Note: the PDK is modified. The flow below ran on IHP SG13G2 with a modified .lib file, in which the cells' delays, pin capacitances and power were randomly rescaled. The results are therefore not those of the original IHP SG13G2. The other PDK files (.lef, .gds, wire RC) are unchanged.

`src/rtl/fc_result_writer.sv`:
```
// fc_result_writer: requantises the two-lane FC results (ReLU, arithmetic
// shift, signed saturation), packs them into one word and streams the words
// sequentially into the result BRAM. Fixed two-cycle latency from an accepted
// valid to its BRAM write, full throughput.

// One lane: stage 1 registers the ReLU + shift result, stage 2 saturation is
// combinational here and registered by the top when it forms the BRAM word.
module fc_rw_lane #(
  parameter int RES_WIDTH = 32,
  parameter int OUT_WIDTH = 16
) (
  input  logic                 clk,
  input  logic                 reset,
  input  logic                 en,
  input  logic [4:0]           shift,
  input  logic                 relu_en,
  input  logic [RES_WIDTH-1:0] x,
  output logic [OUT_WIDTH-1:0] sat
);
  logic signed [RES_WIDTH-1:0] xs, v, s_q;
  logic [RES_WIDTH-OUT_WIDTH-1:0] hi;
  logic pos_ovf, neg_ovf;

  assign xs = signed'(x);
  assign v  = (relu_en && xs[RES_WIDTH-1]) ? '0 : xs;

  // Stage 1: ReLU then sign-preserving floor shift, loaded only on accept
  always_ff @(posedge clk) begin
    if (reset)   s_q <= '0;
    else if (en) s_q <= v >>> shift;
  end

  // Value fits OUT_WIDTH only if every bit above the output sign matches it
  assign hi      = s_q[RES_WIDTH-2:OUT_WIDTH-1];
  assign pos_ovf = !s_q[RES_WIDTH-1] && (|hi);
  assign neg_ovf =  s_q[RES_WIDTH-1] && !(&hi);
  assign sat     = pos_ovf ? {1'b0, {(OUT_WIDTH-1){1'b1}}} :
                   neg_ovf ? {1'b1, {(OUT_WIDTH-1){1'b0}}} :
                   s_q[OUT_WIDTH-1:0];
endmodule

module fc_result_writer #(
  parameter int CNT_BIT   = 31,
  parameter int DWIDTH    = 32,
  parameter int AWIDTH    = 12,
  parameter int RES_WIDTH = 32,
  parameter int OUT_WIDTH = 16
) (
  input  logic                 clk,
  input  logic                 reset,
  input  logic                 i_run,
  input  logic [CNT_BIT-1:0]   i_num_cnt,
  input  logic [4:0]           i_shift,
  input  logic                 i_relu_en,
  input  logic                 i_valid,
  input  logic [RES_WIDTH-1:0] i_result_0,
  input  logic [RES_WIDTH-1:0] i_result_1,
  output logic                 o_idle,
  output logic                 o_run,
  output logic                 o_done,
  output logic                 o_overflow,
  output logic [AWIDTH-1:0]    addr_b3,
  output logic                 ce_b3,
  output logic                 we_b3,
  output logic [DWIDTH-1:0]    d_b3,
  input  logic [DWIDTH-1:0]    q_b3
);
  localparam int NUM_LANES = 2;
  localparam logic [CNT_BIT-1:0] ONE = 1;

  typedef enum logic [1:0] {
    S_IDLE = 2'b00,
    S_RUN  = 2'b01,
    S_DONE = 2'b10
  } state_t;

  state_t                              state;
  logic [CNT_BIT-1:0]                  num_cnt, in_cnt, wr_cnt;
  logic [4:0]                          shift;
  logic                                relu_en;
  logic                                v1;
  logic                                accept;
  logic [NUM_LANES-1:0][RES_WIDTH-1:0] res;
  logic [NUM_LANES-1:0][OUT_WIDTH-1:0] sat;
  logic                                unused_q;

  // Read port of the result BRAM is never used by this block
  assign unused_q = ^q_b3;

  assign res[0] = i_result_0;
  assign res[1] = i_result_1;
  assign accept = i_valid && o_run && (in_cnt < num_cnt);

  for (genvar g = 0; g < NUM_LANES; g++) begin : g_lane
    fc_rw_lane #(.RES_WIDTH(RES_WIDTH), .OUT_WIDTH(OUT_WIDTH)) u_lane (
      .clk     (clk),
      .reset   (reset),
      .en      (accept),
      .shift   (shift),
      .relu_en (relu_en),
      .x       (res[g]),
      .sat     (sat[g])
    );
  end

  // Control FSM, configuration capture, acceptance and the write stage
  always_ff @(posedge clk) begin
    if (reset) begin
      state      <= S_IDLE;
      o_idle     <= 1'b1;
      o_run      <= 1'b0;
      o_done     <= 1'b0;
      o_overflow <= 1'b0;
      num_cnt    <= '0;
      in_cnt     <= '0;
      wr_cnt     <= '0;
      shift      <= '0;
      relu_en    <= 1'b0;
      v1         <= 1'b0;
      ce_b3      <= 1'b0;
      we_b3      <= 1'b0;
      addr_b3    <= '0;
      d_b3       <= '0;
    end else begin
      case (state)
        S_IDLE: if (i_run) begin
          state      <= S_RUN;
          o_idle     <= 1'b0;
          o_run      <= 1'b1;
          num_cnt    <= i_num_cnt;
          shift      <= i_shift;
          relu_en    <= i_relu_en;
          in_cnt     <= '0;
          wr_cnt     <= '0;
          o_overflow <= 1'b0;
        end
        S_RUN: if (num_cnt == '0 || (v1 && (wr_cnt + ONE == num_cnt))) begin
          state  <= S_DONE;
          o_run  <= 1'b0;
          o_done <= 1'b1;
        end
        S_DONE: begin
          state  <= S_IDLE;
          o_done <= 1'b0;
          o_idle <= 1'b1;
        end
        default: begin
          state  <= S_IDLE;
          o_idle <= 1'b1;
          o_run  <= 1'b0;
          o_done <= 1'b0;
        end
      endcase

      // A dropped valid is reported even on the cycle a run is started
      if (i_valid && !accept) o_overflow <= 1'b1;
      if (accept) in_cnt <= in_cnt + ONE;

      v1    <= accept;
      ce_b3 <= v1;
      we_b3 <= v1;
      if (v1) begin
        addr_b3 <= wr_cnt[AWIDTH-1:0];
        d_b3    <= {sat[0], sat[1]};
        wr_cnt  <= wr_cnt + ONE;
      end
    end
  end
endmodule
```
`config.mk`:
```
export PLATFORM = ihp-sg13g2
export DESIGN_NAME = fc_result_writer
export DESIGN_NICKNAME = d
export VERILOG_FILES = /design/src/rtl/fc_result_writer.sv
export SDC_FILE = /design/constraint.sdc
export NUM_CORES = 1
export LEC_CHECK = 0
export BUFFER_PORTS_ARGS = -buffer_cell sg13g2_buf_2
export CAP_MARGIN = 40
export CORE_ASPECT_RATIO = 0.6
export CORE_UTILIZATION = 40
export CTS_CLUSTER_DIAMETER = 30
export CTS_CLUSTER_SIZE = 7
export DETAILED_ROUTE_END_ITERATION = 8
export LIB_FILES = /design/modified/sg13g2_stdcell_typ_1p20V_25C.lib
export PLACE_DENSITY_LB_ADDON = 0.08
export SYNTH_ARGS = -nofsm -noshare
export SYNTH_HDL_FRONTEND = slang
export SYNTH_HIERARCHICAL = 1
export SYNTH_SLANG_ARGS = --single-unit
```
`constraint.sdc`:
```
create_clock -name clk -period 3.2 [get_ports clk]
set_input_delay 0.48 -clock clk [delete_from_list [all_inputs] [get_ports clk]]
set_output_delay 0.48 -clock clk [all_outputs]
set_load 0.005 [all_outputs]
```
`ihp-sg13g2_excerpts/config.mk`:
```
# Excerpt of ihp-sg13g2/config.mk
# The design's config.mk overrides what is set with ?=.
export DONT_USE_CELLS += \
sg13g2_lgcp_1 \
sg13g2_sighold \
sg13g2_slgcp_1 \
sg13g2_dfrbp_2
export IO_PLACER_V ?= Metal2
export IO_PLACER_H ?= Metal3
export MIN_ROUTING_LAYER    ?= Metal2
export MAX_ROUTING_LAYER    ?= Metal5
```
`ihp-sg13g2_excerpts/tech.lef`:
```
# Excerpt of ihp-sg13g2/lef/sg13g2_tech.lef
LAYER Metal1
  TYPE ROUTING ;
  DIRECTION HORIZONTAL ;
  PITCH 0.42 ;
  WIDTH 0.16 ;
END Metal1
LAYER Metal2
  TYPE ROUTING ;
  DIRECTION VERTICAL ;
  PITCH 0.48 ;
  WIDTH 0.20 ;
END Metal2
LAYER Metal3
  TYPE ROUTING ;
  DIRECTION HORIZONTAL ;
  PITCH 0.42 ;
  WIDTH 0.20 ;
END Metal3
LAYER Metal4
  TYPE ROUTING ;
  DIRECTION VERTICAL ;
  PITCH 0.48 ;
  WIDTH 0.20 ;
END Metal4
LAYER Metal5
  TYPE ROUTING ;
  DIRECTION HORIZONTAL ;
  PITCH 0.42 ;
  WIDTH 0.20 ;
END Metal5
# Excerpt of ihp-sg13g2/lef/sg13g2_stdcell.lef
SITE CoreSite
  CLASS CORE ;
  SIZE 0.48 BY 3.78 ;
END CoreSite
```
`ihp-sg13g2_excerpts/setRC.tcl`:
```
# Excerpt of ihp-sg13g2/setRC.tcl
# Resistance in kohm and capacitance in pF, per um of wire. Final timing uses extracted values instead.
set_layer_rc -layer Metal2 -resistance 2.53519E-03 -capacitance 1.69121E-04
set_layer_rc -layer Metal3 -resistance 1.54329E-03 -capacitance 1.82832E-04
set_layer_rc -layer Metal4 -resistance 6.31424E-04 -capacitance 1.66454E-04
set_layer_rc -layer Metal5 -resistance 6.84051E-04 -capacitance 8.57431E-05
set_wire_rc -signal -resistance 2.07259E-03 -capacitance 1.73072E-04
set_wire_rc -clock -resistance 2.48603E-03 -capacitance 1.44812E-04
```
`ihp-sg13g2_excerpts/modified/cells.lib`:
```
/* modified .lib (not the original values) */
/* An excerpt, not the whole library; the values are the modified ones that the flow read. Cells:
   for some kinds of gate, the type with the most instances after synthesis of the first run. It
   also covers part of the worst setup path after synthesis of the first run. Some of that path's
   arcs have their delay table, with only the index points near the path's slews and loads. Where
   several tables fit an arc's edges, the slowest sets its delay; tables that set no delay on this
   path are left out. The other tables are samples, cut to their first index points. Everything else
   is left out. */
/* /design/modified/sg13g2_stdcell_typ_1p20V_25C.lib (modified) */
library (sg13g2_stdcell_typ_1p20V_25C) {
  delay_model : table_lookup;
  capacitive_load_unit (1,pf);
  leakage_power_unit : "1pW";
  time_unit : "1ns";
  voltage_unit : "1V";
  nom_voltage : 1.2;
  power_lut_template (POWER_7x7ds1) {
    variable_1 : input_transition_time;
    variable_2 : total_output_net_capacitance;
  }
  lu_table_template (TIMING_DELAY_7x7ds1) {
    variable_1 : input_net_transition;
    variable_2 : total_output_net_capacitance;
  }
  power_lut_template (passive_POWER_7x1ds1) {
    variable_1 : input_transition_time;
  }
  cell (sg13g2_a21oi_1) {
    area : 9.072;
    cell_leakage_power : 92.7264;
    pin (Y) {
      direction : "output";
      function : "!((A1*A2)+B1)";
      internal_power () {
        related_pin : "B1";
        rise_power (POWER_7x7ds1) {
          index_1 ("0.0186, 0.0966, 0.174");
          index_2 ("0.001, 0.0234");
          values ( \
            "0.00266778, 0.00320006", \
            "0.00259707, 0.00290401", \
            "0.00278027, 0.00281295" \
          );
        }
      }
    }
    pin (A1) {
      direction : "input";
      capacitance : 0.00235086;
      rise_capacitance : 0.00232902;
      fall_capacitance : 0.0023727;
    }
    pin (A2) {
      direction : "input";
      capacitance : 0.0023786;
      rise_capacitance : 0.00241474;
      fall_capacitance : 0.00234246;
    }
    pin (B1) {
      direction : "input";
      capacitance : 0.00224507;
      rise_capacitance : 0.00230006;
      fall_capacitance : 0.00219008;
    }
  }
  cell (sg13g2_a221oi_1) {
    area : 14.5152;
    pin (Y) {
      direction : "output";
      function : "!((A1*A2)+(B1*B2)+C1)";
      timing () {
        related_pin : "A2";
        timing_sense : negative_unate;
        timing_type : combinational;
        when : "(A1 * !B1 * !B2 * !C1)";
        cell_fall (TIMING_DELAY_7x7ds1) {
          index_1 ("0.0186, 0.0966");
          index_2 ("0.001, 0.0234");
          values ( \
            "0.0612749, 0.1724", \
            "0.0981167, 0.213854" \
          );
        }
      }
    }
    pin (A1) {
      direction : "input";
      capacitance : 0.00231391;
      rise_capacitance : 0.00229417;
      fall_capacitance : 0.00233364;
    }
    pin (A2) {
      direction : "input";
      capacitance : 0.00234193;
      rise_capacitance : 0.00237959;
      fall_capacitance : 0.00230427;
    }
    pin (B1) {
      direction : "input";
      capacitance : 0.00228113;
      rise_capacitance : 0.00227464;
      fall_capacitance : 0.00228762;
    }
    pin (B2) {
      direction : "input";
      capacitance : 0.00235606;
      rise_capacitance : 0.00240649;
      fall_capacitance : 0.00230563;
    }
    pin (C1) {
      direction : "input";
      capacitance : 0.0022276;
      rise_capacitance : 0.00228803;
      fall_capacitance : 0.00216718;
    }
  }
  cell (sg13g2_and2_1) {
    area : 9.072;
    cell_leakage_power : 158.251;
    pin (X) {
      direction : "output";
      function : "(A*B)";
    }
    pin (A) {
      direction : "input";
      capacitance : 0.00289852;
      rise_capacitance : 0.00290058;
      fall_capacitance : 0.00289644;
    }
    pin (B) {
      direction : "input";
      capacitance : 0.00289118;
      rise_capacitance : 0.00295203;
      fall_capacitance : 0.00283032;
    }
  }
  cell (sg13g2_and4_1) {
    area : 14.5152;
    pin (X) {
      direction : "output";
      function : "(A*B*C*D)";
      timing () {
        related_pin : "C";
        timing_sense : positive_unate;
        timing_type : combinational;
        cell_rise (TIMING_DELAY_7x7ds1) {
          index_1 ("0.0966, 0.174");
          index_2 ("0.001, 0.0234");
          values ( \
            "0.227939, 0.34401", \
            "0.25793, 0.375596" \
          );
        }
      }
    }
    pin (A) {
      direction : "input";
      capacitance : 0.00270154;
      rise_capacitance : 0.0026863;
      fall_capacitance : 0.00271678;
    }
    pin (B) {
      direction : "input";
      capacitance : 0.0028452;
      rise_capacitance : 0.0028845;
      fall_capacitance : 0.00280589;
    }
    pin (C) {
      direction : "input";
      capacitance : 0.00283996;
      rise_capacitance : 0.00288987;
      fall_capacitance : 0.00279005;
    }
    pin (D) {
      direction : "input";
      capacitance : 0.00284903;
      rise_capacitance : 0.0029097;
      fall_capacitance : 0.00278835;
    }
  }
  cell (sg13g2_buf_1) {
    area : 7.2576;
    cell_leakage_power : 105.904;
    pin (X) {
      direction : "output";
      function : "A";
      timing () {
        related_pin : "A";
        timing_sense : positive_unate;
        timing_type : combinational;
        cell_rise (TIMING_DELAY_7x7ds1) {
          index_1 ("0.0186, 0.0966, 0.174, 0.3294");
          index_2 ("0.001, 0.0234, 0.039, 0.0648");
          values ( \
            "0.0705753, 0.163747, 0.225625, 0.327763", \
            "0.117824, 0.211904, 0.273882, 0.37586", \
            "0.147379, 0.242506, 0.304367, 0.406516", \
            "0.188729, 0.28784, 0.349584, 0.451272" \
          );
        }
      }
    }
    pin (A) {
      direction : "input";
      capacitance : 0.00208232;
      rise_capacitance : 0.00210931;
      fall_capacitance : 0.00205533;
    }
  }
  cell (sg13g2_dfrbpq_1) {
    area : 48.9888;
    cell_leakage_power : 326.73;
    pin (Q) {
      direction : "output";
      function : "IQ";
      timing () {
        related_pin : "CLK";
        timing_sense : non_unate;
        timing_type : rising_edge;
        cell_rise (TIMING_DELAY_7x7ds1) {
          index_1 ("0.0186, 0.0966");
          index_2 ("0.001, 0.0234");
          values ( \
            "0.217274, 0.307963", \
            "0.269497, 0.360986" \
          );
        }
      }
    }
    pin (CLK) {
      direction : "input";
      capacitance : 0.00265889;
      rise_capacitance : 0.00285058;
      fall_capacitance : 0.00243526;
      internal_power () {
        rise_power (passive_POWER_7x1ds1) {
          index_1 ("0.0186, 0.0966");
          values ( \
            "0.0109363, 0.0105539" \
          );
        }
      }
    }
    pin (D) {
      direction : "input";
      capacitance : 0.00136284;
      rise_capacitance : 0.00135315;
      fall_capacitance : 0.00137253;
    }
    pin (RESET_B) {
      direction : "input";
      capacitance : 0.00488319;
      rise_capacitance : 0.00489273;
      fall_capacitance : 0.00487524;
    }
    ff (IQ,IQN) {
      clear : "RESET_B'";
      clocked_on : "CLK";
      next_state : "D";
    }
  }
  cell (sg13g2_inv_1) {
    area : 5.4432;
    cell_leakage_power : 83.1642;
    pin (Y) {
      direction : "output";
      function : "!(A)";
      timing () {
        related_pin : "A";
        timing_sense : negative_unate;
        timing_type : combinational;
        cell_fall (TIMING_DELAY_7x7ds1) {
          index_1 ("0.0966, 0.174");
          index_2 ("0.001, 0.0234");
          values ( \
            "0.0408747, 0.121385", \
            "0.051919, 0.156452" \
          );
        }
      }
    }
    pin (A) {
      direction : "input";
      capacitance : 0.00298215;
      rise_capacitance : 0.00303597;
      fall_capacitance : 0.00292834;
    }
  }
  cell (sg13g2_mux2_1) {
    area : 18.144;
    cell_leakage_power : 305.46;
    pin (X) {
      direction : "output";
      function : "(!S*A0)+(S*A1)";
      timing () {
        related_pin : "A0";
        timing_sense : positive_unate;
        timing_type : combinational;
        cell_rise (TIMING_DELAY_7x7ds1) {
          index_1 ("0.0186, 0.0966");
          index_2 ("0.001, 0.0234, 0.039");
          values ( \
            "0.0606548, 0.114873, 0.148953", \
            "0.08792, 0.142394, 0.176548" \
          );
        }
      }
      internal_power () {
        related_pin : "S";
        rise_power (POWER_7x7ds1) {
          index_1 ("0.0186, 0.0966");
          index_2 ("0.001, 0.0234, 0.039");
          values ( \
            "0.0105291, 0.0109705, 0.0110024", \
            "0.0104231, 0.0108422, 0.01091" \
          );
        }
      }
    }
    pin (A0) {
      direction : "input";
      capacitance : 0.00297519;
      rise_capacitance : 0.00302062;
      fall_capacitance : 0.00292975;
    }
    pin (A1) {
      direction : "input";
      capacitance : 0.00308653;
      rise_capacitance : 0.00313178;
      fall_capacitance : 0.00304128;
    }
    pin (S) {
      direction : "input";
      capacitance : 0.00540383;
      rise_capacitance : 0.00545335;
      fall_capacitance : 0.00535431;
    }
  }
  cell (sg13g2_nand2_1) {
    area : 7.2576;
    cell_leakage_power : 76.3709;
    pin (Y) {
      direction : "output";
      function : "!(A*B)";
      timing () {
        related_pin : "A";
        timing_sense : negative_unate;
        timing_type : combinational;
        cell_rise (TIMING_DELAY_7x7ds1) {
          index_1 ("0.0186, 0.0966, 0.174");
          index_2 ("0.001, 0.0234");
          values ( \
            "0.0184016, 0.0703568", \
            "0.0354015, 0.104906", \
            "0.0438852, 0.132279" \
          );
        }
      }
    }
    pin (A) {
      direction : "input";
      capacitance : 0.00227988;
      rise_capacitance : 0.00231284;
      fall_capacitance : 0.00224693;
    }
    pin (B) {
      direction : "input";
      capacitance : 0.00235271;
      rise_capacitance : 0.00244586;
      fall_capacitance : 0.00225956;
    }
  }
  cell (sg13g2_nor2_1) {
    area : 7.2576;
    cell_leakage_power : 77.9481;
    pin (Y) {
      direction : "output";
      function : "!(A+B)";
    }
    pin (A) {
      direction : "input";
      capacitance : 0.00291905;
      rise_capacitance : 0.00289169;
      fall_capacitance : 0.00294641;
    }
    pin (B) {
      direction : "input";
      capacitance : 0.0028023;
      rise_capacitance : 0.00287306;
      fall_capacitance : 0.00273153;
    }
  }
  cell (sg13g2_nor3_1) {
    area : 9.072;
    pin (Y) {
      direction : "output";
      function : "!(A+B+C)";
      timing () {
        related_pin : "B";
        timing_sense : negative_unate;
        timing_type : combinational;
        cell_rise (TIMING_DELAY_7x7ds1) {
          index_1 ("0.0186, 0.0966, 0.174");
          index_2 ("0.001, 0.0234, 0.039");
          values ( \
            "0.0577763, 0.218834, 0.329612", \
            "0.0781511, 0.242104, 0.353181", \
            "0.0910626, 0.263358, 0.3745" \
          );
        }
      }
    }
    pin (A) {
      direction : "input";
      capacitance : 0.00289054;
      rise_capacitance : 0.00285132;
      fall_capacitance : 0.00292975;
    }
    pin (B) {
      direction : "input";
      capacitance : 0.00290137;
      rise_capacitance : 0.00289214;
      fall_capacitance : 0.0029106;
    }
    pin (C) {
      direction : "input";
      capacitance : 0.00278281;
      rise_capacitance : 0.00285713;
      fall_capacitance : 0.00270849;
    }
  }
  cell (sg13g2_o21ai_1) {
    area : 9.072;
    cell_leakage_power : 124.107;
    pin (Y) {
      direction : "output";
      function : "!((A1+A2)*B1)";
      timing () {
        related_pin : "A1";
        timing_sense : negative_unate;
        timing_type : combinational;
        cell_fall (TIMING_DELAY_7x7ds1) {
          index_1 ("0.0966, 0.174");
          index_2 ("0.001, 0.0234");
          values ( \
            "0.0578376, 0.139478", \
            "0.0710099, 0.162975" \
          );
        }
      }
    }
    pin (A1) {
      direction : "input";
      capacitance : 0.00350641;
      rise_capacitance : 0.00360275;
      fall_capacitance : 0.00341008;
    }
    pin (A2) {
      direction : "input";
      capacitance : 0.00347422;
      rise_capacitance : 0.00366864;
      fall_capacitance : 0.00327981;
    }
    pin (B1) {
      direction : "input";
      capacitance : 0.00333802;
      rise_capacitance : 0.0034316;
      fall_capacitance : 0.00324443;
    }
  }
  cell (sg13g2_or2_1) {
    area : 9.072;
    cell_leakage_power : 99.9586;
    pin (X) {
      direction : "output";
      function : "(A+B)";
      timing () {
        related_pin : "A";
        timing_sense : positive_unate;
        timing_type : combinational;
        cell_rise (TIMING_DELAY_7x7ds1) {
          index_1 ("0.0186, 0.0966, 0.174");
          index_2 ("0.001, 0.0234, 0.039");
          values ( \
            "0.0479117, 0.10399, 0.140908", \
            "0.0795008, 0.136024, 0.172987", \
            "0.0998725, 0.157134, 0.194063" \
          );
        }
      }
    }
    pin (A) {
      direction : "input";
      capacitance : 0.001975;
      rise_capacitance : 0.00196744;
      fall_capacitance : 0.00198255;
    }
    pin (B) {
      direction : "input";
      capacitance : 0.0018377;
      rise_capacitance : 0.00187917;
      fall_capacitance : 0.00179622;
    }
  }
  cell (sg13g2_tiehi) {
    area : 7.2576;
    cell_leakage_power : 47.0335;
    pin (L_HI) {
      direction : "output";
      function : "1";
    }
  }
  cell (sg13g2_xnor2_1) {
    area : 14.5152;
    cell_leakage_power : 124.651;
    pin (Y) {
      direction : "output";
      function : "!(A^B)";
      timing () {
        related_pin : "A";
        timing_sense : non_unate;
        timing_type : combinational;
        cell_rise (TIMING_DELAY_7x7ds1) {
          index_1 ("0.0186, 0.0966");
          index_2 ("0.001, 0.0234");
          values ( \
            "0.0484125, 0.165909", \
            "0.0729246, 0.194539" \
          );
        }
      }
    }
    pin (A) {
      direction : "input";
      capacitance : 0.00539692;
      rise_capacitance : 0.00542878;
      fall_capacitance : 0.00536506;
    }
    pin (B) {
      direction : "input";
      capacitance : 0.00488478;
      rise_capacitance : 0.00490523;
      fall_capacitance : 0.00486433;
    }
  }
}
```
Results with the modified .lib:
* Word level (Yosys, flattened, before mapping)
Index checks and enable logic that the tools add are counted.
Storage, ports and cells: bits in registers 215, input port bits 137, output and inout port bits 50, word-level logic and storage cells 87
Cells by class: $add $sub $neg 2, $lt $le $gt $ge 1, equality and inequality tests 5, shift-type cells 2, muxes and demuxes 22, bitwise operators 3, reduce and logical (&&, ||, !) cells 36
Operators with widths (count):
- 31-bit two-way mux | 4
- 16-bit two-way mux | 4
- 32-bit two-way mux | 2
- 32-bit by 5-bit >>> shifter with 32-bit output | 2
- 31-bit by 1-bit adder with 31-bit output (second input constant) | 2
- 16-bit AND reduction | 2
- 16-bit OR reduction | 2
- 31-bit == test | 1
- 31-bit zero test | 1
- 31-bit < comparator | 1
- 2-bit AND reduction | 7
- 2-bit nonzero test | 6
- 1-bit logical AND | 10
- 1-bit two-way mux | 6
- 1-bit zero test | 5
- 2-bit two-way mux | 2
- 2-bit inequality test (second input constant) | 2
- 1-bit one-hot mux with 2 select lines | 2
- 2-bit one-hot mux with 2 select lines | 1
- 1-bit NOT | 3
- 1-bit one-hot mux with 3 select lines | 1
- 3-bit AND reduction | 1
- 2-bit by 1-bit == test with 1-bit output (second input constant) | 1
- 2-bit == test (second input constant) | 1
- 2 further kinds | 2

* Logic depth before layout (Yosys ltp)
Gate-level depths: netlist of the first run.
depth in word-level cells 6, mapped depth 14, gate-level depth less buffers 11

* By module
Netlist of the first run, hierarchy kept.
By module, submodules not included:
- fc_result_writer | instances 1, cells each 1260, area each 17720.0 µm², seq. area each 7397.3 µm²
- fc_rw_lane | instances 2, cells each 411, area each 6662.2 µm², seq. area each 1567.6 µm²

* Least setup slack after synthesis of the first run
OpenSTA, ideal clock, no wires.
kind register to register, from register num_cnt[8], to register g_lane[0].u_lane.s_q[7], library setup time 0.177 ns, arrival time 2.093 ns, required time 3.023 ns, path slack 0.930 ns, cell stages (with the launch flop) 13, path buffers 5, clock period less this slack 2.270 ns, cells stage by stage dfrbpq_1 -> buf_1 -> inv_1 -> a221oi_1 -> and4_1 -> a221oi_1 -> nor4_2 -> buf_1 -> buf_1 -> buf_2 -> buf_2 -> o21ai_1 -> nor3_1
Between the ends: cells in the longest elaborated chain, start to end 2
Ends and longest elaborated chain:
- from (decl) | line 78 | logic [CNT_BIT-1:0] num_cnt, in_cnt, wr_cnt;
- from (signal assigned) | line 130 | num_cnt <= i_num_cnt;
- 31-bit < comparator | line 92 | assign accept = i_valid && o_run && (in_cnt < num_cnt);
- 1-bit logical AND | line 92
- net accept | line 82 | logic accept;
- to (signal assigned) | line 30 | else if (en) s_q <= v >>> shift;
- to (decl) | line 20 | logic signed [RES_WIDTH-1:0] xs, v, s_q;
The timed path passes the listed nets, and every way through them passes these cells. A chain may end at the register's enable or synchronous reset.

* Worst setup path after layout of the first run
from register num_cnt[29], to register in_cnt[28]
Between the ends: cells in the longest elaborated chain, start to end 4, elaborated cells between the ends (all ways) 6, those cells by class 1 x order compare; 1 x mux; 4 x reduce/logical
Ends and longest elaborated chain:
- 31-bit < comparator (*) | line 92
- 1-bit logical AND (*) | line 92
- 2-bit nonzero test (no line)
- 2-bit AND reduction (no line)
- to (signal assigned) | line 157 | if (accept) in_cnt <= in_cnt + ONE;
- to (decl) | line 78
Every way passes the cells marked *; elsewhere a longest branch is shown, timed or not.

* The excerpt's cells in the synthesized netlist of the first run
Cells by type:
- a21oi_1 | count 234, total area 2122.8 µm²
- dfrbpq_1 | count 215, total area 10532.6 µm²
- nand2_1 | count 208, total area 1509.6 µm²
- o21ai_1 | count 159, total area 1442.4 µm²
- nor2_1 | count 136, total area 987.0 µm²
- mux2_1 | count 126, total area 2286.1 µm²
- buf_1 | count 125, total area 907.2 µm²
- inv_1 | count 92, total area 500.8 µm²
- nor3_1 | count 62, total area 562.5 µm²
- xnor2_1 | count 43, total area 624.2 µm²
- and2_1 | count 38, total area 344.7 µm²
- a221oi_1 | count 34, total area 493.5 µm²
- or2_1 | count 15, total area 136.1 µm²
- and4_1 | count 13, total area 188.7 µm²
- tiehi | count 3, total area 21.8 µm²
- other types (24) | count 579, total area 8384.3 µm²
- total | count 2082, total area 31044.4 µm²

* Worst setup path after synthesis of the first run, arc by arc
OpenSTA, ideal clock, no wires.
Launch: kind register to register, clock arrival at the launching flip-flop 0.0000 ns
Arcs:
- dfrbpq_1 | pins CLK->Q, edges rise->rise, input transition 0.0000 ns, output load 0.0021 pF, arc delay 0.2093 ns
- buf_1 | pins A->X, edges rise->rise, input transition 0.0298 ns, output load 0.0216 pF, arc delay 0.1633 ns
- inv_1 | pins A->Y, edges rise->fall, input transition 0.1373 ns, output load 0.0056 pF, arc delay 0.0658 ns
- a221oi_1 | pins A2->Y, edges fall->rise, input transition 0.0462 ns, output load 0.0029 pF, arc delay 0.1623 ns
- and4_1 | pins C->X, edges rise->rise, input transition 0.1198 ns, output load 0.0024 pF, arc delay 0.2441 ns
- a221oi_1 | pins A2->Y, edges rise->fall, input transition 0.0518 ns, output load 0.0056 pF, arc delay 0.1002 ns
- nor4_2 | pins A->Y, edges fall->rise, input transition 0.0928 ns, output load 0.0105 pF, arc delay 0.1559 ns
- buf_1 | pins A->X, edges rise->rise, input transition 0.1229 ns, output load 0.0356 pF, arc delay 0.2708 ns
- buf_1 | pins A->X, edges rise->rise, input transition 0.2177 ns, output load 0.0121 pF, arc delay 0.2066 ns
- buf_2 | pins A->X, edges rise->rise, input transition 0.0907 ns, output load 0.0244 pF, arc delay 0.1805 ns
- buf_2 | pins A->X, edges rise->rise, input transition 0.0886 ns, output load 0.0334 pF, arc delay 0.1989 ns
- o21ai_1 | pins A1->Y, edges rise->fall, input transition 0.1126 ns, output load 0.0029 pF, arc delay 0.0677 ns
- nor3_1 | pins B->Y, edges fall->rise, input transition 0.0474 ns, output load 0.0014 pF, arc delay 0.0679 ns
At the end point: arrival time 2.0932 ns, required time 3.0230 ns, path slack 0.9298 ns

Results with the modified .lib:
==> results.py, run 1 <==
metrics = {
    "run_status": {
        "status": "finished with violations",
        "violations": "max-fanout violations",
    },
    "clock_tree": {
        "postCtsSetupRepairBufs": 0,
        "clk_latency_ns": 0.47,
        "cts_made_buffers": 79,
        "cts-resized-gates": 0,
        "cts_buffer_depth": 3,
        "clkTransAtPathRegs_ns": 0.03,
        "root_buffer": "buf_16",
        "numClockSinks": 215,
        "holdBufCountCts": 0,
        "h-tree-depth": 4,
        "cts_tree": "built",
    },
    "synth": {
        "synth_compound_area_share_pct": 15.51,
        "synth_comb_area_leader": "simple AND/OR/NAND/NOR gates",
        "synth_xor_area_share_pct": 2.852,
        "synth_area_per_cell_um2": 14.91,
        "ys_seq_area_share_pct": 33.93,
        "yosys_warnings": 5,
        "yosys_register_bits": 215,
        "ys_types": 39,
        "synth_flop_cell": "dfrbpq_1",
        "synth-simple-area-share_pct": 22.70,
        "synth_mux_area_share_pct": 13.52,
        "postSynthCellCount": 2082,
        "synth.cell_area_mm2": 0.03105,
    },
    "critical_path": {
        "crit_family": "simple AND/OR/NAND/NOR gates",
        "cp_common_cell": "buf_1",
        "crit_fanout": 8,
        "cp.arrival_ns": 2.96,
        "crit_required_ns": 3.48,
        "critPathMaxStageDelay_ns": 0.36,
        "r2r_start": "num_cnt[29]",
        "path_buf_inv": 3,
        "cp-end-kind": "flip-flop",
        "slowest_stage": "dfrbpq_1",
        "startpoint_type": "flip-flop",
        "crit_chain": "xnor2_1 > nand4_1 > nor4_1 > nand4_1 > a221oi_1 > nor4_2 > buf_1 > buf_1 > buf_1 > o21ai_1",
        "cp-startpoint": "num_cnt[29]",
        "regToRegSetupSlack_ns": 0.52,
        "crit_type": "reg -> reg",
    },
    "routing": {
        "wl_metal2_um": 32980,
        "wl_per_cell_um": 28.44,
        "drt_pass1_iterations": 4,
        "detail-route-antenna-nets": 0,
        "drt_wl_total_um": 72200,
        "drcViolationCount": 0,
        "avgViaCountPerCell": 6.078,
        "drtIter0Drc": 683,
        "vias": 15433,
        "wl_metal4_um": 750,
        "wl_metal3_um": 38310,
    },
    "cells_and_area": {
        "multi_input_area_mm2": 0.01695,
        "n_fill_cell": 4625,
        "seqCellArea_mm2": 0.01053,
        "final_core_util_pct": 48.12,
        "drive_gt1_share_pct": 11.50,
        "diodes": 0,
        "layout_commonest_cell": "a21oi_1",
        "nNetsFinal": 2638,
        "final_cell_mix": "234 x a21oi_1, 215 x dfrbpq_1, 215 x tiehi, 208 x nand2_1, 196 x buf_1",
        "area_growth_pct": 17.81,
    },
    "min_path": {
        "min_from": "i_num_cnt[10]",
        "hold_path_class": "in -> reg",
    },
    "timing": {
        "relSlewSlack_pct": 79.67,
        "setup_viol_count_final": 0,
        "skew_ns": 0.02639,
        "rsz0062_at_grt": "no",
        "slew_viol_final": 0,
        "tns_ns": 0,
        "fanout_violations": 1,
        "max_slew.worst_pin.slew_ns": 0.5097,
        "finalCritPeriodShare_pct": 83.89,
        "hold_viol": 0,
        "layout_min_cycle_time_ns": 2.684,
        "max_freq_mhz": 372.5,
    },
    "die": {
        "ios": 187,
        "core_mm2": 0.07600,
        "tap_cells": 0,
        "die_h_um": 250.8,
        "die_area_mm2": 0.09898,
        "die_w_um": 394.7,
        "initial_core_util_pct": 40.85,
        "rows": 56,
    },
    "flow_run": {
        "max-cap-violations": 0,
    },
    "grt": {
        "grt_pass1_vias": 16568,
        "grt_max_degree": 17,
        "grt.overflow.total": 0,
        "track_usage_pct": 9.435,
        "antenna_found_initial": 0,
        "grt_pass1_wl_um": 110800,
    },
    "power": {
        "irDropWorstVdd_mv": 5.720,
        "p_total_mw": 11.06,
        "leakage_nw": 2195,
        "powerDensity_mw_per_mm2": 302.5,
    },
    "placement": {
        "hpwl_um": 58780,
        "gp_congestion": 0.5063,
        "numPortBuffers": 154,
    },
}
[power by group]
part           internal (mW)  switching (mW)
Sequential              3.76          0.0780
Combinational          0.655           0.642
Clock                   4.66            1.26
Total                   9.08            1.98
[logic make-up (layout without fill, tap and decap cells)]
group                  count (synthesis)  in the layout
XOR/XNOR                              61             61
flip-flops                           215            215
other                                  3            215
AO/OA/AOI/OAI                        493            493
multiplexers                         180            180
buffers and inverters                333            578
AND/OR/NAND/NOR                      797            797
[flip-flops by register name, indices dropped and copies added, names as in the netlist, 2 cells and up]
name               cells
state                  2
addr_b3               12
g_lane.u_lane/s_q     64
num_cnt               31
in_cnt                31
wr_cnt                31
d_b3                  32
shift                  5
[cells in the mapped netlist (all sizes together) (14+ instances only)]
cell	n	area, um^2
a21oi	238	2181
buf	233	2963
dfrbpq	215	10530
nand2	210	1531
o21ai	159	1442
nor2	136	987.0
mux2	134	2446
nand2b	100	907.2
inv	98	551.6
nor3	62	562.5
nor2b	59	535.2
nand4	49	533.4
a22oi	48	520.7
mux4	46	1753
xnor2	43	624.2
nor4	40	489.9
nand3	39	353.8
and2	38	344.7
a221oi	34	493.5
xor2	18	261.3
or2	15	136.1
a21o	14	177.8
[worst reg2reg max path: cells and delay by family (launching register included)]
kind,cells,stage delay [ns]
compound gates,2,0.45
xor+xnor,1,0.12
buf+inv,3,0.76
flops,1,0.36
simple gates,4,0.80
[layer usage]
| layer | global-route usage, % | part of all wire (%) | up-vias |
|---|---|---|---|
| Metal2 | 19.07 | 46 | 7082 |
| Metal4 | 0 | 1.0 | 10 |
| Metal1 | - | - | 8153 |
| Metal3 | 18.50 | 53 | 188 |
| Metal5 | 0.05197 | 0.22 | - |
[per-stage QoR]
| stage | cells | area [um^2] | hold WS [ns] | setup WS (ns) |
|---|---|---|---|---|
| after floorplan | 2294 | 32580 | 0.3511 | 0.9297 |
| after global placement | 2420 | 32540 | 0.3660 | 0.6088 |
| after detailed placement | 2420 | 32540 | 0.3698 | 0.5941 |
| after CTS | 2539 | 36570 | 0.1595 | 0.5656 |
| after global routing | 2539 | 36570 | 0.1565 | 0.3521 |
| final | 2539 | 36570 | 0.2285 | 0.5156 |
[final timing paths]
kind                 endpoint  depth (start not counted)
setup / recovery   in_cnt[28]                         10
hold / removal    num_cnt[10]                          3
setup reg to reg   in_cnt[28]                         10
hold reg to reg      d_b3[12]                          2
[cell type report]
class                      count  area share (%)
inverter                      98           1.508
timing repair buffer         361           8.061
clock buffer                  86           10.43
sequential                   215           28.80
tie                          215           4.266
clock inverter                33          0.6003
multi-input combinational   1531           46.34
Note: power is estimated with default switching activity, not from simulation.
==> inputs of run 2 (changes only) <==
Clock period 3.2 ns to 2.7 ns, I/O delays scaled along.
Results with the modified .lib:
==> results.py, run 2 (same netlist as run 1, synthesis figures left out) <==
metrics = {
    "critical_path": {
        "cp-end-kind": "flip-flop",
        "crit_fanout": 8,
        "cp.arrival_ns": 2.75,
        "regToRegSetupSlack_ns": 0.24,
        "startpoint_type": "flip-flop",
        "crit_required_ns": 2.99,
        "crit_type": "reg -> reg",
    },
    "grt": {
        "grt_pass1_wl_um": 113100,
        "grt_max_degree": 17,
        "grt_pass1_vias": 16878,
        "grt.overflow.total": 0,
        "antenna_found_initial": 0,
        "track_usage_pct": 9.622,
    },
    "cells_and_area": {
        "area_growth_pct": 21.73,
        "diodes": 0,
        "final_cell_mix": "234 x a21oi_1, 223 x buf_1, 215 x dfrbpq_1, 215 x tiehi, 208 x nand2_1",
        "layout_commonest_cell": "a21oi_1",
        "nNetsFinal": 2679,
        "final_cell_area_mm2": 0.03779,
        "reg.largest.list": "g_lane.u_lane/s_q x64, d_b3 x32",
        "top_register": "g_lane.u_lane/s_q",
        "drive_gt1_share_pct": 12.76,
        "n_fill_cell": 4545,
        "largest_register_ff_count": 64,
    },
    "die": {
        "die_h_um": 250.8,
        "ios": 187,
        "core_mm2": 0.07600,
        "tap_cells": 0,
        "rows": 56,
        "die_w_um": 394.7,
        "die_area_mm2": 0.09898,
        "initial_core_util_pct": 40.85,
    },
    "timing": {
        "skew_ns": 0.01160,
        "rsz0062_at_grt": "no",
        "tns_ns": 0,
        "slew_viol_final": 0,
        "setup_viol_count_final": 0,
        "fanout_violations": 1,
        "max_slew.worst_pin.slew_ns": 0.4520,
        "finalCritPeriodShare_pct": 91.29,
        "layout_min_cycle_time_ns": 2.465,
        "relSlewSlack_pct": 81.97,
        "hold_viol": 0,
        "layout_setup_ws_ns": 0.2351,
        "holdWs_ns": 0.1477,
        "max_freq_mhz": 405.7,
    },
    "clock_tree": {
        "holdBufCountCts": 0,
        "h-tree-depth": 4,
        "root_buffer": "buf_16",
        "clk_latency_ns": 0.47,
        "cts_tree": "built",
        "cts_made_buffers": 85,
        "cts_buffer_depth": 3,
        "numClockSinks": 215,
        "postCtsSetupRepairBufs": 0,
        "clkTransAtPathRegs_ns": 0.03,
        "cts-resized-gates": 0,
    },
    "power": {
        "switchingPower_mw": 2.600,
        "irDropWorstVdd_mv": 11.02,
        "p_clk_share_pct": 58.2,
        "leakage_nw": 2160,
        "combPwrFrac_pct": 10.7,
        "powerDensity_mw_per_mm2": 386.9,
        "internal_power_mw": 12.02,
        "power_switching_share_pct": 17.78,
        "p_seq_share_pct": 31.1,
    },
    "routing": {
        "wl_per_cell_um": 28.23,
        "vias": 15644,
        "avgViaCountPerCell": 6.015,
        "drtIter0Drc": 707,
        "drt_wl_total_um": 73430,
        "drt_pass1_iterations": 5,
        "drcViolationCount": 0,
        "detail-route-antenna-nets": 0,
    },
    "run_status": {
        "status": "finished with violations",
        "violations": "max-fanout violations",
    },
    "min_path": {
        "hold_path_class": "in -> reg",
    },
    "placement": {
        "pre_cts_ws_ns": 0.2643,
        "numPortBuffers": 154,
        "hpwl_um": 59400,
        "dpl-instance-area_mm2": 0.03285,
        "gp_congestion": 0.5038,
    },
    "flow_run": {
        "max-cap-violations": 0,
    },
}
[run 2: cell count changes in the layout (fill, tap and decap cells not counted), sizes merged]
cell / change
buf: +58
inv: +4
[run 2: metrics by stage]
step                      std cells  power [mW]  utilization (%)
after global placement         2455       6.127            43.23
after CTS                      2601       14.66            49.73
after floorplan                2294       5.765                -
after global routing           2601       15.04            49.73
after detailed placement       2455       6.140            43.23
final                          2601       14.62            49.73
[run 2: worst paths after layout]
kind | depth (start not counted) | endpoint | startpoint
setup / recovery | 11 | in_cnt[10] | num_cnt[12]
hold / removal | 3 | num_cnt[5] | i_num_cnt[5]
setup reg to reg | 11 | in_cnt[10] | num_cnt[12]
hold reg to reg | 2 | addr_b3[8] | addr_b3[8]
[run 2: area by class of cell]
class / instances / area [um^2] / area share (%)
inverters: 98 / 551.6 / 1.459
clock inverters: 37 / 257.6 / 0.6817
flip-flops and latches: 215 / 10530 / 27.87
repair buffers: 396 / 3260 / 8.627
multi-input cells: 1531 / 16950 / 44.84
tie cells: 215 / 1560 / 4.129
clock buffers: 109 / 4683 / 12.39
[run 2: worst max-delay path: stages (launching register included)]
cell,delay (ns)
dfrbpq_1,0.37
inv_1,0.13
a22oi_1,0.15
or2_1,0.09
and4_1,0.20
a221oi_1,0.14
nor4_2,0.22
buf_8,0.20
buf_1,0.28
buf_1,0.36
nand3b_1,0.12
o21ai_1,0.04
[run 2: routing by layer]
metal / vias to the layer above / global-route usage, % / routed length (um)
Metal1: 8242 / - / -
Metal5: - / 0.02425 / 74
Metal3: 185 / 19.15 / 39210
Metal4: 7 / 0.004305 / 897
Metal2: 7210 / 19.12 / 33240
[run 2: power by group through the flow]
stage,combinational (mW),sequential (mW),clock [mW]
6_report,1.57,4.55,8.50
3_5_place_dp,1.55,4.59,0
4_1_cts,1.56,4.55,8.55
3_3_place_gp,1.54,4.59,0
2_1_floorplan,1.23,4.54,0
5_1_grt,1.72,4.56,8.76
==> inputs of run 3 (changes only) <==
Clock period 2.7 ns to 2.9 ns, I/O delays scaled along.
Results with the modified .lib:
==> results.py, run 3 (same netlist as run 1, synthesis figures left out) <==
metrics = {
    "run_status": {
        "status": "finished with violations",
        "violations": "max-fanout violations",
    },
    "critical_path": {
        "startpoint_type": "flip-flop",
        "path_buf_inv": 1,
        "cp-end-kind": "flip-flop",
        "crit_family": "simple AND/OR/NAND/NOR gates",
        "crit_fanout": 8,
        "crit_type": "reg -> reg",
        "critPathMaxStageDelay_ns": 0.41,
        "cp_common_cell": "or4_1",
        "regToRegSetupSlack_ns": 0.32,
        "crit_required_ns": 3.20,
        "cp.arrival_ns": 2.89,
        "crit_chain": "nand4_1 > or4_1 > buf_2 > or4_1 > a221oi_1 > nand4_1 > or4_1 > o21ai_1 > and2_1",
        "slowest_stage": "nand4_1",
    },
    "power": {
        "internal_power_mw": 11.26,
        "powerDensity_mw_per_mm2": 363.2,
        "p_seq_share_pct": 31.0,
        "p_clk_share_pct": 58.5,
        "leakage_nw": 2183,
        "p_total_mw": 13.67,
        "irDropWorstVdd_mv": 17.10,
        "power_switching_share_pct": 17.61,
        "combPwrFrac_pct": 10.5,
        "switchingPower_mw": 2.408,
    },
    "routing": {
        "drt_pass1_iterations": 4,
        "drcViolationCount": 0,
        "wl_per_cell_um": 28.40,
        "detail-route-antenna-nets": 0,
        "drt_wl_total_um": 73170,
        "avgViaCountPerCell": 6.074,
        "vias": 15646,
        "drtIter0Drc": 664,
    },
    "grt": {
        "grt_pass1_vias": 16670,
        "track_usage_pct": 9.563,
        "antenna_found_initial": 0,
        "grt_pass1_wl_um": 112300,
        "grt.overflow.total": 0,
        "grt_max_degree": 17,
    },
    "cells_and_area": {
        "top_register": "g_lane.u_lane/s_q",
        "n_fill_cell": 4443,
        "reg.largest.list": "g_lane.u_lane/s_q x64, d_b3 x32",
        "final_core_util_pct": 49.53,
        "nNetsFinal": 2655,
        "largest_register_ff_count": 64,
        "area_growth_pct": 21.26,
        "diodes": 0,
        "drive_gt1_share_pct": 12.66,
        "final_cell_mix": "234 x a21oi_1, 215 x dfrbpq_1, 215 x tiehi, 208 x nand2_1, 202 x buf_1",
        "layout_commonest_cell": "a21oi_1",
    },
    "die": {
        "initial_core_util_pct": 40.85,
        "rows": 56,
        "die_area_mm2": 0.09898,
        "tap_cells": 0,
        "core_mm2": 0.07600,
        "ios": 187,
        "die_w_um": 394.7,
        "die_h_um": 250.8,
    },
    "placement": {
        "hpwl_um": 59050,
        "gp_congestion": 0.4988,
        "numPortBuffers": 154,
    },
    "clock_tree": {
        "numClockSinks": 215,
        "holdBufCountCts": 0,
        "h-tree-depth": 4,
        "root_buffer": "buf_16",
        "cts_buffer_depth": 3,
        "cts_made_buffers": 84,
        "clkTransAtPathRegs_ns": 0.03,
        "cts_tree": "built",
        "cts-resized-gates": 0,
        "clk_latency_ns": 0.47,
        "postCtsSetupRepairBufs": 0,
    },
    "timing": {
        "slew_viol_final": 0,
        "max_freq_mhz": 387.1,
        "fanout_violations": 1,
        "holdWs_ns": 0.1757,
        "rsz0062_at_grt": "no",
        "tns_ns": 0,
        "layout_min_cycle_time_ns": 2.583,
        "relSlewSlack_pct": 81.40,
        "finalCritPeriodShare_pct": 89.07,
        "hold_viol": 0,
        "setup_viol_count_final": 0,
        "max_slew.worst_pin.slew_ns": 0.4665,
        "skew_ns": 0.01557,
    },
    "flow_run": {
        "max-cap-violations": 0,
    },
    "min_path": {
        "hold_path_class": "in -> reg",
    },
}
==> run 3: cell types whose count changed in the layout (fill, tap and decap cells not counted), moves of 2 or more <==
cell | before | now
buf_16 | 97 | 99
inv_2 | 26 | 22
buf_1 | 223 | 202
buf_8 | 17 | 15
inv_1 | 104 | 106
==> run 3: power by group through the flow <==
| stage | registers, mW | clock network (mW) | logic, mW |
|---|---|---|---|
| after global routing | 4.25 | 8.22 | 1.58 |
| final | 4.23 | 8.00 | 1.44 |
| after CTS | 4.24 | 8.05 | 1.43 |
| after detailed placement | 4.27 | 0 | 1.42 |
| after global placement | 4.27 | 0 | 1.42 |
| after floorplan | 4.22 | 0 | 1.14 |
==> run 3: tightest hold or removal path: stages <==
cell     delay [ns]
buf_2          0.08
nand2_1        0.03
a21oi_1        0.05
==> run 3: layer usage <==
metal	global-route usage (%)	vias up	wire length, um
Metal5	0	-	70
Metal4	0.004305	4	1037
Metal2	19.68	7231	33480
Metal1	-	8186	-
Metal3	18.52	225	38580
==> run 3: cell type report <==
type / instances / area, um^2 / area share [%]
Clock buffer: 110 / 4750 / 12.62
Clock inverter: 34 / 228.6 / 0.6073
Inverter: 98 / 551.6 / 1.465
Multi-Input combinational cell: 1531 / 16950 / 45.02
Sequential cell: 215 / 10530 / 27.98
Tie cell: 215 / 1560 / 4.145
Timing Repair Buffer: 373 / 3075 / 8.169
==> run 3: path summary, 6_finish.rpt <==
path | from | endpoint | cells after the start
max | wr_cnt[1] | state[1] | 9
min | i_num_cnt[24] | num_cnt[24] | 3
max reg2reg | wr_cnt[1] | state[1] | 9
min reg2reg | addr_b3[8] | addr_b3[8] | 2
==> run 3: metrics by stage <==
| step | worst slack (ns) | area, um^2 | cells |
|---|---|---|---|
| floorplan | 0.6297 | 32580 | 2294 |
| global placement | 0.4306 | 32670 | 2432 |
| finish | 0.3170 | 37650 | 2576 |
| CTS | 0.3131 | 37650 | 2576 |
| global route | 0.1051 | 37650 | 2576 |
| detailed placement | 0.3800 | 32670 | 2432 |
